**src/rtl/serial_bit_tx_pkg.sv**
```systemverilog
// serial_pkg: shared definitions for the serial bit transmitter.
//   - state_t: 2-bit FSM state (IDLE=00, SHIFT=01, DONE=10, 11 illegal)
//   - clog2(): constant helper used to size the bit counter
package serial_pkg;

    typedef enum logic [1:0] {
        ST_IDLE  = 2'b00,
        ST_SHIFT = 2'b01,
        ST_DONE  = 2'b10,
        ST_ILL   = 2'b11
    } state_t;

    // Ceiling log2, minimum 1 so a counter always has at least one bit.
    function automatic int clog2(input int v);
        int r;
        r = 1;
        for (int i = 1; i < 32; i++) begin
            if ((1 << i) < v) r = i + 1;
        end
        return r;
    endfunction

endpackage

```
**src/rtl/serial_bit_tx_if.sv**
```systemverilog
// serial_bit_tx_if: word-load / serial-bit bus of the transmitter.
//   load, din           : word request from the producer (master -> slave)
//   busy, x, x_valid,   : serial stream and status from the transmitter
//   done                  (slave -> master)
interface serial_bit_tx_if #(
    parameter int WIDTH = 8
);
    logic             load;
    logic [WIDTH-1:0] din;
    logic             busy;
    logic             x;
    logic             x_valid;
    logic             done;

    modport master (output load, din, input busy, x, x_valid, done);
    modport slave  (input load, din, output busy, x, x_valid, done);
endinterface

```
**src/rtl/serial_bit_tx_jk_ff.sv**
```systemverilog
// jk_ff: JK flip-flop, asynchronous active-high reset to 0.
//   Q out; J, K, clk, rst in.  Q+ = J&~Q | ~K&Q
module jk_ff (
    output logic Q,
    input  logic J,
    input  logic K,
    input  logic clk,
    input  logic rst
);
    always_ff @(posedge clk or posedge rst) begin
        if (rst) Q <= 1'b0;
        else     Q <= (J & ~Q) | (~K & Q);
    end
endmodule

```
**src/rtl/serial_bit_tx.sv**
```systemverilog
// serial_bit_tx: loads a parallel word on bus.load and shifts it out on
// bus.x one bit per clk, qualified by bus.x_valid, followed by a one-cycle
// bus.done pulse.
//   clk, rst : clock, asynchronous active-high reset
//   bus      : serial_bit_tx_if.slave (load, din in; busy, x, x_valid, done out)
module serial_bit_tx
    import serial_pkg::*;
#(
    parameter int WIDTH     = 8,
    parameter bit LSB_FIRST = 1'b1
) (
    input  logic            clk,
    input  logic            rst,
    serial_bit_tx_if.slave  bus
);
    localparam int CW = clog2(WIDTH);

    state_t           w_state;
    logic             w_q0, w_q1;
    logic             w_j0, w_k0, w_j1, w_k1;
    logic             w_last;
    logic             w_accept;
    logic             w_busy, w_x, w_done;
    logic [WIDTH-1:0] r_sh;
    logic [CW-1:0]    r_cnt;

    // State register: one JK flop per state bit.
    jk_ff u_s0 (.Q(w_q0), .J(w_j0), .K(w_k0), .clk(clk), .rst(rst));
    jk_ff u_s1 (.Q(w_q1), .J(w_j1), .K(w_k1), .clk(clk), .rst(rst));

    assign w_state = state_t'({w_q1, w_q0});
    assign w_last  = (r_cnt == CW'(WIDTH - 1));

    // Next-state as JK excitation, from the transition table:
    //   s0+ : 00->load, 01->~last, 10->load, 11->0
    //   s1+ : 01->last, all others 0
    // J0 covers s0=0 rows (load), K0 clears s0 on last or from 11,
    // J1 sets s1 only from 01 on last, K1=1 so DONE/11 never persist.
    always_comb begin
        w_j0     = bus.load;
        w_k0     = w_last | w_q1;
        w_j1     = w_q0 & w_last;
        w_k1     = 1'b1;
        w_accept = 1'b0;
        w_busy   = 1'b0;
        w_x      = 1'b0;
        w_done   = 1'b0;
        case (w_state)
            ST_IDLE:  w_accept = bus.load;
            ST_SHIFT: begin
                w_busy = 1'b1;
                w_x    = LSB_FIRST ? r_sh[0] : r_sh[WIDTH-1];
            end
            ST_DONE: begin
                w_done   = 1'b1;
                w_accept = bus.load;
            end
            default: ;
        endcase
    end

    // Shift register and bit counter; the counter is cleared on the last
    // bit so it never reaches WIDTH.
    always_ff @(posedge clk or posedge rst) begin
        if (rst) begin
            r_sh  <= '0;
            r_cnt <= '0;
        end else if (w_accept) begin
            r_sh  <= bus.din;
            r_cnt <= '0;
        end else if (w_state == ST_SHIFT) begin
            r_sh  <= LSB_FIRST ? (r_sh >> 1) : (r_sh << 1);
            r_cnt <= w_last ? '0 : r_cnt + 1'b1;
        end
    end

    assign bus.busy    = w_busy;
    assign bus.x_valid = w_busy;
    assign bus.x       = w_x;
    assign bus.done    = w_done;

endmodule

```
**src/flat_wrapper.sv**
```systemverilog
// flat-port wrapper written by rule: the top's interface ports become plain ports
module serial_bit_tx_flat import serial_pkg::*;
#(
    parameter int WIDTH     = 8,
    parameter bit LSB_FIRST = 1'b1
)
  (clk, rst, bus_load, bus_din, bus_busy, bus_x, bus_x_valid, bus_done);
  serial_bit_tx_if #(.WIDTH(WIDTH)) bus_i ();
  input  logic clk;
  input  logic rst;
  input wire logic [$bits(bus_i.load)-1:0] bus_load;
  input wire logic [$bits(bus_i.din)-1:0] bus_din;
  output wire logic [$bits(bus_i.busy)-1:0] bus_busy;
  output wire logic [$bits(bus_i.x)-1:0] bus_x;
  output wire logic [$bits(bus_i.x_valid)-1:0] bus_x_valid;
  output wire logic [$bits(bus_i.done)-1:0] bus_done;
  assign bus_i.load = bus_load;
  assign bus_i.din = bus_din;
  assign bus_busy = bus_i.busy;
  assign bus_x = bus_i.x;
  assign bus_x_valid = bus_i.x_valid;
  assign bus_done = bus_i.done;
  serial_bit_tx #(.WIDTH(WIDTH), .LSB_FIRST(LSB_FIRST)) u_core (.clk(clk), .rst(rst), .bus(bus_i));
endmodule
```
**config.mk**
```make
export PLATFORM = asap7
export DESIGN_NAME = serial_bit_tx_flat
export DESIGN_NICKNAME = d
export VERILOG_FILES = /design/src/rtl/serial_bit_tx_pkg.sv /design/src/rtl/serial_bit_tx_if.sv /design/src/rtl/serial_bit_tx_jk_ff.sv /design/src/rtl/serial_bit_tx.sv /design/src/flat_wrapper.sv
export SDC_FILE = /design/constraint.sdc
export NUM_CORES = 1
export LEC_CHECK = 0
export BUFFER_PORTS_ARGS = -buffer_cell BUFx2_ASAP7_75t_R
export CORE_ASPECT_RATIO = 0.9
export CORE_MARGIN = 1
export CORE_UTILIZATION = 60
export CORNER = BC
export DETAILED_ROUTE_END_ITERATION = 6
export MAX_ROUTING_LAYER = M5
export PLACE_DENSITY = 0.79
export SLEW_MARGIN = 20
export SYNTH_ARGS = -nofsm -noshare
export SYNTH_HDL_FRONTEND = slang
export SYNTH_SLANG_ARGS = --single-unit
```
**constraint.sdc**
```tcl
# times in ps, capacitances in fF
create_clock -name clk -period 496 [get_ports clk]
set_input_delay 124 -clock clk [delete_from_list [all_inputs] [get_ports clk]]
set_output_delay 124 -clock clk [all_outputs]
set_load 0.5 [all_outputs]
```
* Yosys cells after proc, flatten, opt, wreduce, memory -nomap -nowiden *
Cells that the tools add are included.
Widths: inputs -> output; s select.

operators by class
  add/subtract/negate cells = 1
  mux-type cells = 9
  reductions and logical operators = 3
  bitwise logic cells = 9
  equal/unequal tests = 3

operators by type and width
  kind                   count
  $mux 32                3
  $add 32x1->32 const B  1
  $eq 32x3->1 const B    1
  $mux 8                 2
  $and 1x1->1            4
  $mux 1                 4
  $not 1->1              3
  $eq 2x1->1 const B     1
  $eq 2x2->1 const B     1
  $logic_not 2->1        1
  $or 1x1->1             2
  $reduce_bool 2->1      1
  $reduce_or 2->1        1

storage, ports and cells
  register bits after elaboration = 42
  word-level logic and storage cells = 29
  bits of input ports = 11
  output and inout port bits = 4

* Depth between registers and ports, before layout *
Gate-level depths: netlist of the first run.

  depth in word-level cells = 5
  depth in mapped cells = 7
  depth with buffers taken out = 5

* Cells and area by module *
Synthesis of the first run repeated with hierarchy kept, for this count alone.

second synthesis, totals
  cell total of the unflattened synthesis = 281
  area, all modules = 36.844 sq um

by module, submodules not included
  module         area an instance (sq um)  sequential area each (sq um)  cells an instance  instances
  serial_bit_tx  35.444                    15.163                        269                1
  jk_ff          0.700                     0.379                         6                  2

* Least setup slack after synthesis of the first run *
Ideal clock, no wire load.

  path type = register -> output
  from = register u_core.u_s0.Q
  to = output port bus_x_valid
  path slack = 224.1 ps
  data required time = 372.0 ps
  cell stages (with the launch flop) = 6
  arrival = 147.9 ps
  cell sequence = DFFASRHQNx1 > BUFx2 > INVx1 > NAND2x1 > INVx1 > BUFx2

between the ends
  cells in the longest elaborated chain, start to end = 2

RTL lines
  what                    RTL line                   text
  from (decl)             serial_bit_tx_jk_ff.sv:4   output logic Q,
  from (signal assigned)  serial_bit_tx_jk_ff.sv:12  else Q <= (J & ~Q) | (~K & Q);
  $eq 2x1->1              serial_bit_tx.sv:48        case (w_state)
  $mux 1                  serial_bit_tx.sv:48
  to (decl)               flat_wrapper.sv:15         output wire logic [$bits(bus_i.x_valid)-1:0] bus_x_valid;

Every way passes these cells.

* Final worst setup path of the first run *
Same ends and word-level chain as after synthesis.

==> results of run 1 <==
==> per-stage QoR <==
step	utilization	std cells	instance area (um^2)
final	0.704	356	39.2
after global placement	0.681	346	37.9
after floorplan	-	290	36.3
after global routing	0.704	356	39.2
after detailed placement	0.681	346	37.9
after CTS	0.696	354	38.8
==> power by group <==
group | switching (uW) | leakage [uW] | total, uW | internal (uW)
clock network | 40.8 | 0.000641 | 79.7 | 38.9
logic | 67.5 | 0.0134 | 124 | 56.5
registers | 27.2 | 0.00440 | 146 | 118
==> worst max-delay path: stages, from the launching register on <==
cell	delay, ps
DFFASRHQNx1_ASAP7_75t_R	61
INVx1_ASAP7_75t_R	28
NAND2x1_ASAP7_75t_R	39
INVx1_ASAP7_75t_R	30
BUFx2_ASAP7_75t_R	22
==> cells in the mapped netlist (2+ instances only) <==
master                   count
AND2x2_ASAP7_75t_R          12
AND5x1_ASAP7_75t_R           2
OA211x2_ASAP7_75t_R          8
OAI21x1_ASAP7_75t_R          3
BUFx6f_ASAP7_75t_R           2
OA21x2_ASAP7_75t_R           2
AO21x1_ASAP7_75t_R          17
AND3x1_ASAP7_75t_R          16
XOR2x2_ASAP7_75t_R           8
AND4x1_ASAP7_75t_R           7
OR5x1_ASAP7_75t_R            6
AO32x1_ASAP7_75t_R           7
BUFx2_ASAP7_75t_R            8
NOR2x1_ASAP7_75t_R          11
OR2x2_ASAP7_75t_R           11
AOI21x1_ASAP7_75t_R          6
INVx1_ASAP7_75t_R           34
OR3x1_ASAP7_75t_R           18
DFFASRHQNx1_ASAP7_75t_R     42
NAND2x1_ASAP7_75t_R          9
OR4x1_ASAP7_75t_R           17
==> sequential cells by signal, indices dropped and copies added, names as in the netlist <==
register       cells
u_core.r_cnt      32
u_core.r_sh        8
u_core.u_s0.Q      1
u_core.u_s1.Q      1
==> area by class of cell <==
cell class,count,area (um^2),area share
inverter,34,1.49,0.0379
tie,42,1.84,0.0468
timing repair buffer,16,1.46,0.0372
multi-input combinational,162,16.2,0.412
sequential,42,15.9,0.406
clock buffer,8,0.846,0.0216
tap,52,1.52,0.0387
==> logic make-up (layout without fill, tap and decap cells) <==
kind of cell | after synthesis | count (layout)
AO/OA/AOI/OAI | 44 | 44
XOR/XNOR | 8 | 8
buffers and inverters | 44 | 58
flip-flops | 42 | 42
other | 1 | 42
AND/OR/NAND/NOR | 110 | 110
==> per-layer routing <==
layer  track usage  vias to the layer above  part of all wire
M1               -                      940                 -
M2           0.203                     1366              0.38
M3           0.160                      155              0.50
M4          0.0220                       24             0.092
M5          0.0228                        0             0.028
M6               -                        0                 0
M7               -                        -                 0
==> cells in the final DEF (no fill, tap or decap), types with 9 or more instances in the layout <==
| cell type | instances |
|---|---|
| DFFASRHQNx1_ASAP7_75t_R | 42 |
| TIEHIx1_ASAP7_75t_R | 42 |
| INVx1_ASAP7_75t_R | 34 |
| BUFx2_ASAP7_75t_R | 20 |
| OR3x1_ASAP7_75t_R | 18 |
| AO21x1_ASAP7_75t_R | 17 |
| OR4x1_ASAP7_75t_R | 17 |
| AND3x1_ASAP7_75t_R | 16 |
| AND2x2_ASAP7_75t_R | 12 |
| OR2x2_ASAP7_75t_R | 11 |
| NOR2x1_ASAP7_75t_R | 11 |
| NAND2x1_ASAP7_75t_R | 9 |
==> final timing paths <==
kind / startpoint / to / cells after the start
max in group asynchronous: rst / u_core.r_cnt[14]$_DFFE_PP0P_ / 3
setup reg to reg: u_core.u_s0.Q$_DFF_PP0_ / u_core.r_cnt[19]$_DFFE_PP0P_ / 5
hold reg to reg: u_core.r_sh[3]$_DFFE_PP0P_ / u_core.r_sh[3]$_DFFE_PP0P_ / 1
min in group asynchronous: rst / u_core.r_cnt[7]$_DFFE_PP0P_ / 2
setup / recovery: u_core.u_s0.Q$_DFF_PP0_ / bus_x_valid / 4
hold / removal: u_core.r_sh[3]$_DFFE_PP0P_ / u_core.r_sh[3]$_DFFE_PP0P_ / 1
==> flow_summary.toml, run 1 <==
[worst_setup_path]
timing.reg2reg.setup_slack_ps = 238
cp_max_fo = 10
critical_path_required_ps = 372
arrival_ps = 223
end_kind = "primary output"
start_kind = "flip-flop"
crit_type = "reg -> out"

[sta]
setup_repair_after_global_routing_missed_its_margin = "false"
fmax_mhz = 2890
setup-tns-final_ps = 0
final.min_clock_period_ps = 347
worstMarginPinSlew_ps = 150
worst_clock_skew_ps = 3.98
finalSetupViolations = 0
slew_headroom = 0.531
hold_viol_final = 0
post-route-period-util = 0.699
maxSlewViolCount = 0
fin_ws_ps = 149
hold_ws_ps = 39.5

[clock_tree]
cts-buffers-inserted = 5
cts_root_buf = "BUFx2_ASAP7_75t_R"
clkSlewWorstSetupHoldPaths_ps = 28
clockBufferDepth = 2
postCtsSetupRepairBufs = 0
cts.repair.resized = 0
holdBufCountCts = 0
clock_latency_ps = 40
cts_tree = "built"
cts.sink_count = 42
ctsHtreeMaxLevel = 2

[detailed_routing]
drtPass1Iterations = 4
detailroute.wirelength.m3_um = 300
route.detailed.drc = 0
average_detailed_routed_wire_length_per_instance_um = 1.70
vias = 2485
wire_length_on_m2_um = 230
final_antenna_net_count = 0
first_iter_violations = 51
m4_wirelength_um = 56
drt-total-wl_um = 606
post_drt_via_cell_ratio = 6.98

[synthesis]
synthesis.area_um2 = 34.5
synth.yosys.seq_area_share = 0.462
synth_cells = 249
dominant_combinational_cell_family_by_area_after_synthesis = "simple AND/OR/NAND/NOR gates"
synth_simple_gate_area_frac = 0.298
postSynthRegisterBits = 42
synth.avg_cell_area_um2 = 0.138
netlist-cell-type-count = 24
synth.top_cell.area_share = 0.462
synthesis.yosys.warnings = 1
synth_adder_area_share = 0
synth.largest_area_cell = "DFFASRHQNx1_ASAP7_75t_R"
synth_xor_xnor_area_share = 0.0372
synth_top_flop_cell = "DFFASRHQNx1_ASAP7_75t_R"
yosys-top-cells-area = "DFFASRHQNx1_ASAP7_75t_R, OR4x1_ASAP7_75t_R, OR3x1_ASAP7_75t_R, AO21x1_ASAP7_75t_R, INVx1_ASAP7_75t_R"
compound_gate_portion_of_the_synthesized_area = 0.133
asyncSetResetFlopFracSynth = 1.00

[power]
cellLeakagePower_uw = 0.0185
design_power_total_uw = 349
worst_ir_drop_vdd_mv = 2.27
powerDensity_nw_per_um2 = 8910

[grt]
track_usage = 0.108
grt_start_max_net_pins = 43
first_global_vias = 2183
grt_pass1_wl_um = 1000
gr_ovfl_total = 0

[cells_and_area]
nets = 314
diodes = 0
drive_gt1_frac = 0.217
synthToLayoutAreaGrowth_pct = 13.7
number_of_filler_cells_placed_in_the_layout = 296

[placement]
dp_slack_ps = 172
sum_of_net_half_perimeters_after_detailed_placement_um = 437
gp_routability_congestion = 0.610
port_buffers = 14

[job]
maxCapViolations = 0

[die]
design.core.area_um2 = 55.7
dieHeight_um = 9.19
die_width_um = 9.99
placement_rows = 26
die_area_um2 = 91.8
io_pins = 15
effective_utilization_at_floorplan = 0.619

[status]
run_status = "completed"

[hold_path]
class_of_the_most_critical_hold_timing_path = "reg -> reg"
No activity file was read; power rests on OpenSTA's default activity.
==> inputs of run 2 (changes only) <==
Settings changed: CORE_UTILIZATION 60 to 55, PLACE_DENSITY 0.79 to 0.76.
Clock period 496 ps to 295 ps, I/O delays scaled along.
==> run 2 against run 1 <==
Against the previous run: total power grew 62%; critical endpoint is now bus_x; sequential cell count is the same; core utilization down 6.3 points; sequential share of layout area rose by 0.37 points; largest power group unchanged; global-route usage fell by 0.49 points; register-to-register slack worse by 190 ps; final cell count grew 0.84%; largest cell class unchanged; die area increased by 7.2%.
==> flow_summary.toml, run 2 (synthesized netlist as in run 1, its figures left out) <==
[die]
die_width_um = 10.3
placement_rows = 27
effective_utilization_at_floorplan = 0.569
die_area_um2 = 98.4
dieHeight_um = 9.51
design.core.area_um2 = 60.6
io_pins = 15

[power]
p_seq_frac = 0.432
switching_share = 0.423
design_power_total_uw = 566
share_clk_of_total_power = 0.188
cellLeakagePower_uw = 0.0181
worst_ir_drop_vdd_mv = 3.57
internal_power_uw = 327
power_frac_comb = 0.380
power.net_switching_uw = 239
powerDensity_nw_per_um2 = 14600

[worst_setup_path]
critical_path_required_ps = 221
critical_path.reg2reg.startpoint = "u_core.r_cnt[0]$_DFFE_PP0P_"
arrival_ps = 201
crit_type = "reg -> out"
cp_max_fo = 9
r2r_cells = 5
reg2reg_to = "u_core.r_cnt[28]$_DFFE_PP0P_"
start_kind = "flip-flop"
timing.reg2reg.setup_slack_ps = 53
end_kind = "primary output"

[hold_path]
hold_path.startpoint = "u_core.r_sh[3]$_DFFE_PP0P_"
end_point_of_the_worst_hold_path = "u_core.r_sh[3]$_DFFE_PP0P_"
worst_hold_path.num_cells = 1
class_of_the_most_critical_hold_timing_path = "reg -> reg"

[cells_and_area]
synthToLayoutAreaGrowth_pct = 12.7
diodes = 0
largest-register = "u_core.r_cnt"
drive_gt1_frac = 0.220
fin_cells = 359
fin_util = 0.641
commonest_cells_after_routing_fill_and_taps_aside = "DFFASRHQNx1_ASAP7_75t_R, TIEHIx1_ASAP7_75t_R, INVx1_ASAP7_75t_R"
nets = 315
largest_register_ffs = 32
layout_top_registers = "u_core.r_cnt x32, u_core.r_sh x8"

[detailed_routing]
post_drt_via_cell_ratio = 6.87
first_iter_violations = 81
drt-total-wl_um = 615
vias = 2468
drtPass1Iterations = 4
average_detailed_routed_wire_length_per_instance_um = 1.71
route.detailed.drc = 0
final_antenna_net_count = 0

[sta]
setup_repair_after_global_routing_missed_its_margin = "false"
fmax_mhz = 3640
hold_viol_final = 0
maxSlewViolCount = 0
finalSetupViolations = 0
final.min_clock_period_ps = 275
post-route-period-util = 0.931
worstMarginPinSlew_ps = 107
slew_headroom = 0.666
fin_ws_ps = 20.2
setup-tns-final_ps = 0
worst_clock_skew_ps = 4.36

[grt]
gr_ovfl_total = 0
grt_pass1_wl_um = 1010
track_usage = 0.104
first_global_vias = 2149
grt_start_max_net_pins = 43

[clock_tree]
holdBufCountCts = 0
clockBufferDepth = 2
ctsHtreeMaxLevel = 2
cts_tree = "built"
clock_latency_ps = 42
cts-buffers-inserted = 5
cts.repair.resized = 0
postCtsSetupRepairBufs = 0
cts.sink_count = 42
clkSlewWorstSetupHoldPaths_ps = 30
cts_root_buf = "BUFx2_ASAP7_75t_R"

[placement]
sum_of_net_half_perimeters_after_detailed_placement_um = 444
gp_routability_congestion = 0.573
port_buffers = 14
dp_slack_ps = 58.8
numPlacedInstances = 351

[status]
run_status = "completed"

[job]
maxCapViolations = 0
==> run 2: cell count changes in the layout (fill, tap and decap cells not counted), sizes merged <==
cell | previous run | this run
INV | 34 | 37
BUF | 24 | 22
==> run 2: power groups by stage <==
stage	Sequential [uW]	Clock [uW]	Combinational, uW
global route	247	113	225
detailed placement	249	0	216
CTS	244	107	216
finish	244	107	215
floorplan	233	0	204
global placement	248	0	213
==> run 2: stage by stage <==
| stage | hold WS (ps) | cell area [um^2] |
|---|---|---|
| 6_report | 39.5 | 38.9 |
| 5_1_grt | 40.1 | 38.9 |
| 4_1_cts | 39.4 | 38.9 |
| 3_5_place_dp | 39.0 | 38.3 |
| 3_3_place_gp | 38.8 | 38.3 |
| 2_1_floorplan | 37.7 | 36.3 |
==> run 2: worst max path at each step <==
stage               slack, ps                            to                   startpoint
floorplan                  73                   bus_x_valid      u_core.u_s0.Q$_DFF_PP0_
global placement           62  u_core.r_cnt[28]$_DFFE_PP0P_  u_core.r_cnt[0]$_DFFE_PP0P_
finish                     20                         bus_x      u_core.u_s0.Q$_DFF_PP0_
detailed placement         59  u_core.r_cnt[28]$_DFFE_PP0P_  u_core.r_cnt[0]$_DFFE_PP0P_
global route               13                         bus_x      u_core.u_s0.Q$_DFF_PP0_
CTS                        22                         bus_x      u_core.u_s0.Q$_DFF_PP0_
==> run 2: cell type report <==
cell class	count	area [um^2]
Clock buffer	5	0.365
Clock inverter	3	0.248
Fill cell	355	21.8
Inverter	34	1.49
Multi-Input combinational cell	162	16.2
Sequential cell	42	15.9
Tap cell	54	1.57
Tie cell	42	1.84
Timing Repair Buffer	17	1.28
==> run 2: layer usage <==
layer  wire length (um)  GRT usage
M7                    0          -
M4                   72     0.0198
M6                    0          -
M2                  234      0.196
M3                  292      0.152
M5                   16     0.0215
==> run 2: critical path, cell delays in order, from the launching register on <==
cell,delay [ps]
DFFASRHQNx1_ASAP7_75t_R,65
INVx1_ASAP7_75t_R,29
NAND2x1_ASAP7_75t_R,17
BUFx3_ASAP7_75t_R,23
NOR2x1_ASAP7_75t_R,9
BUFx2_ASAP7_75t_R,14
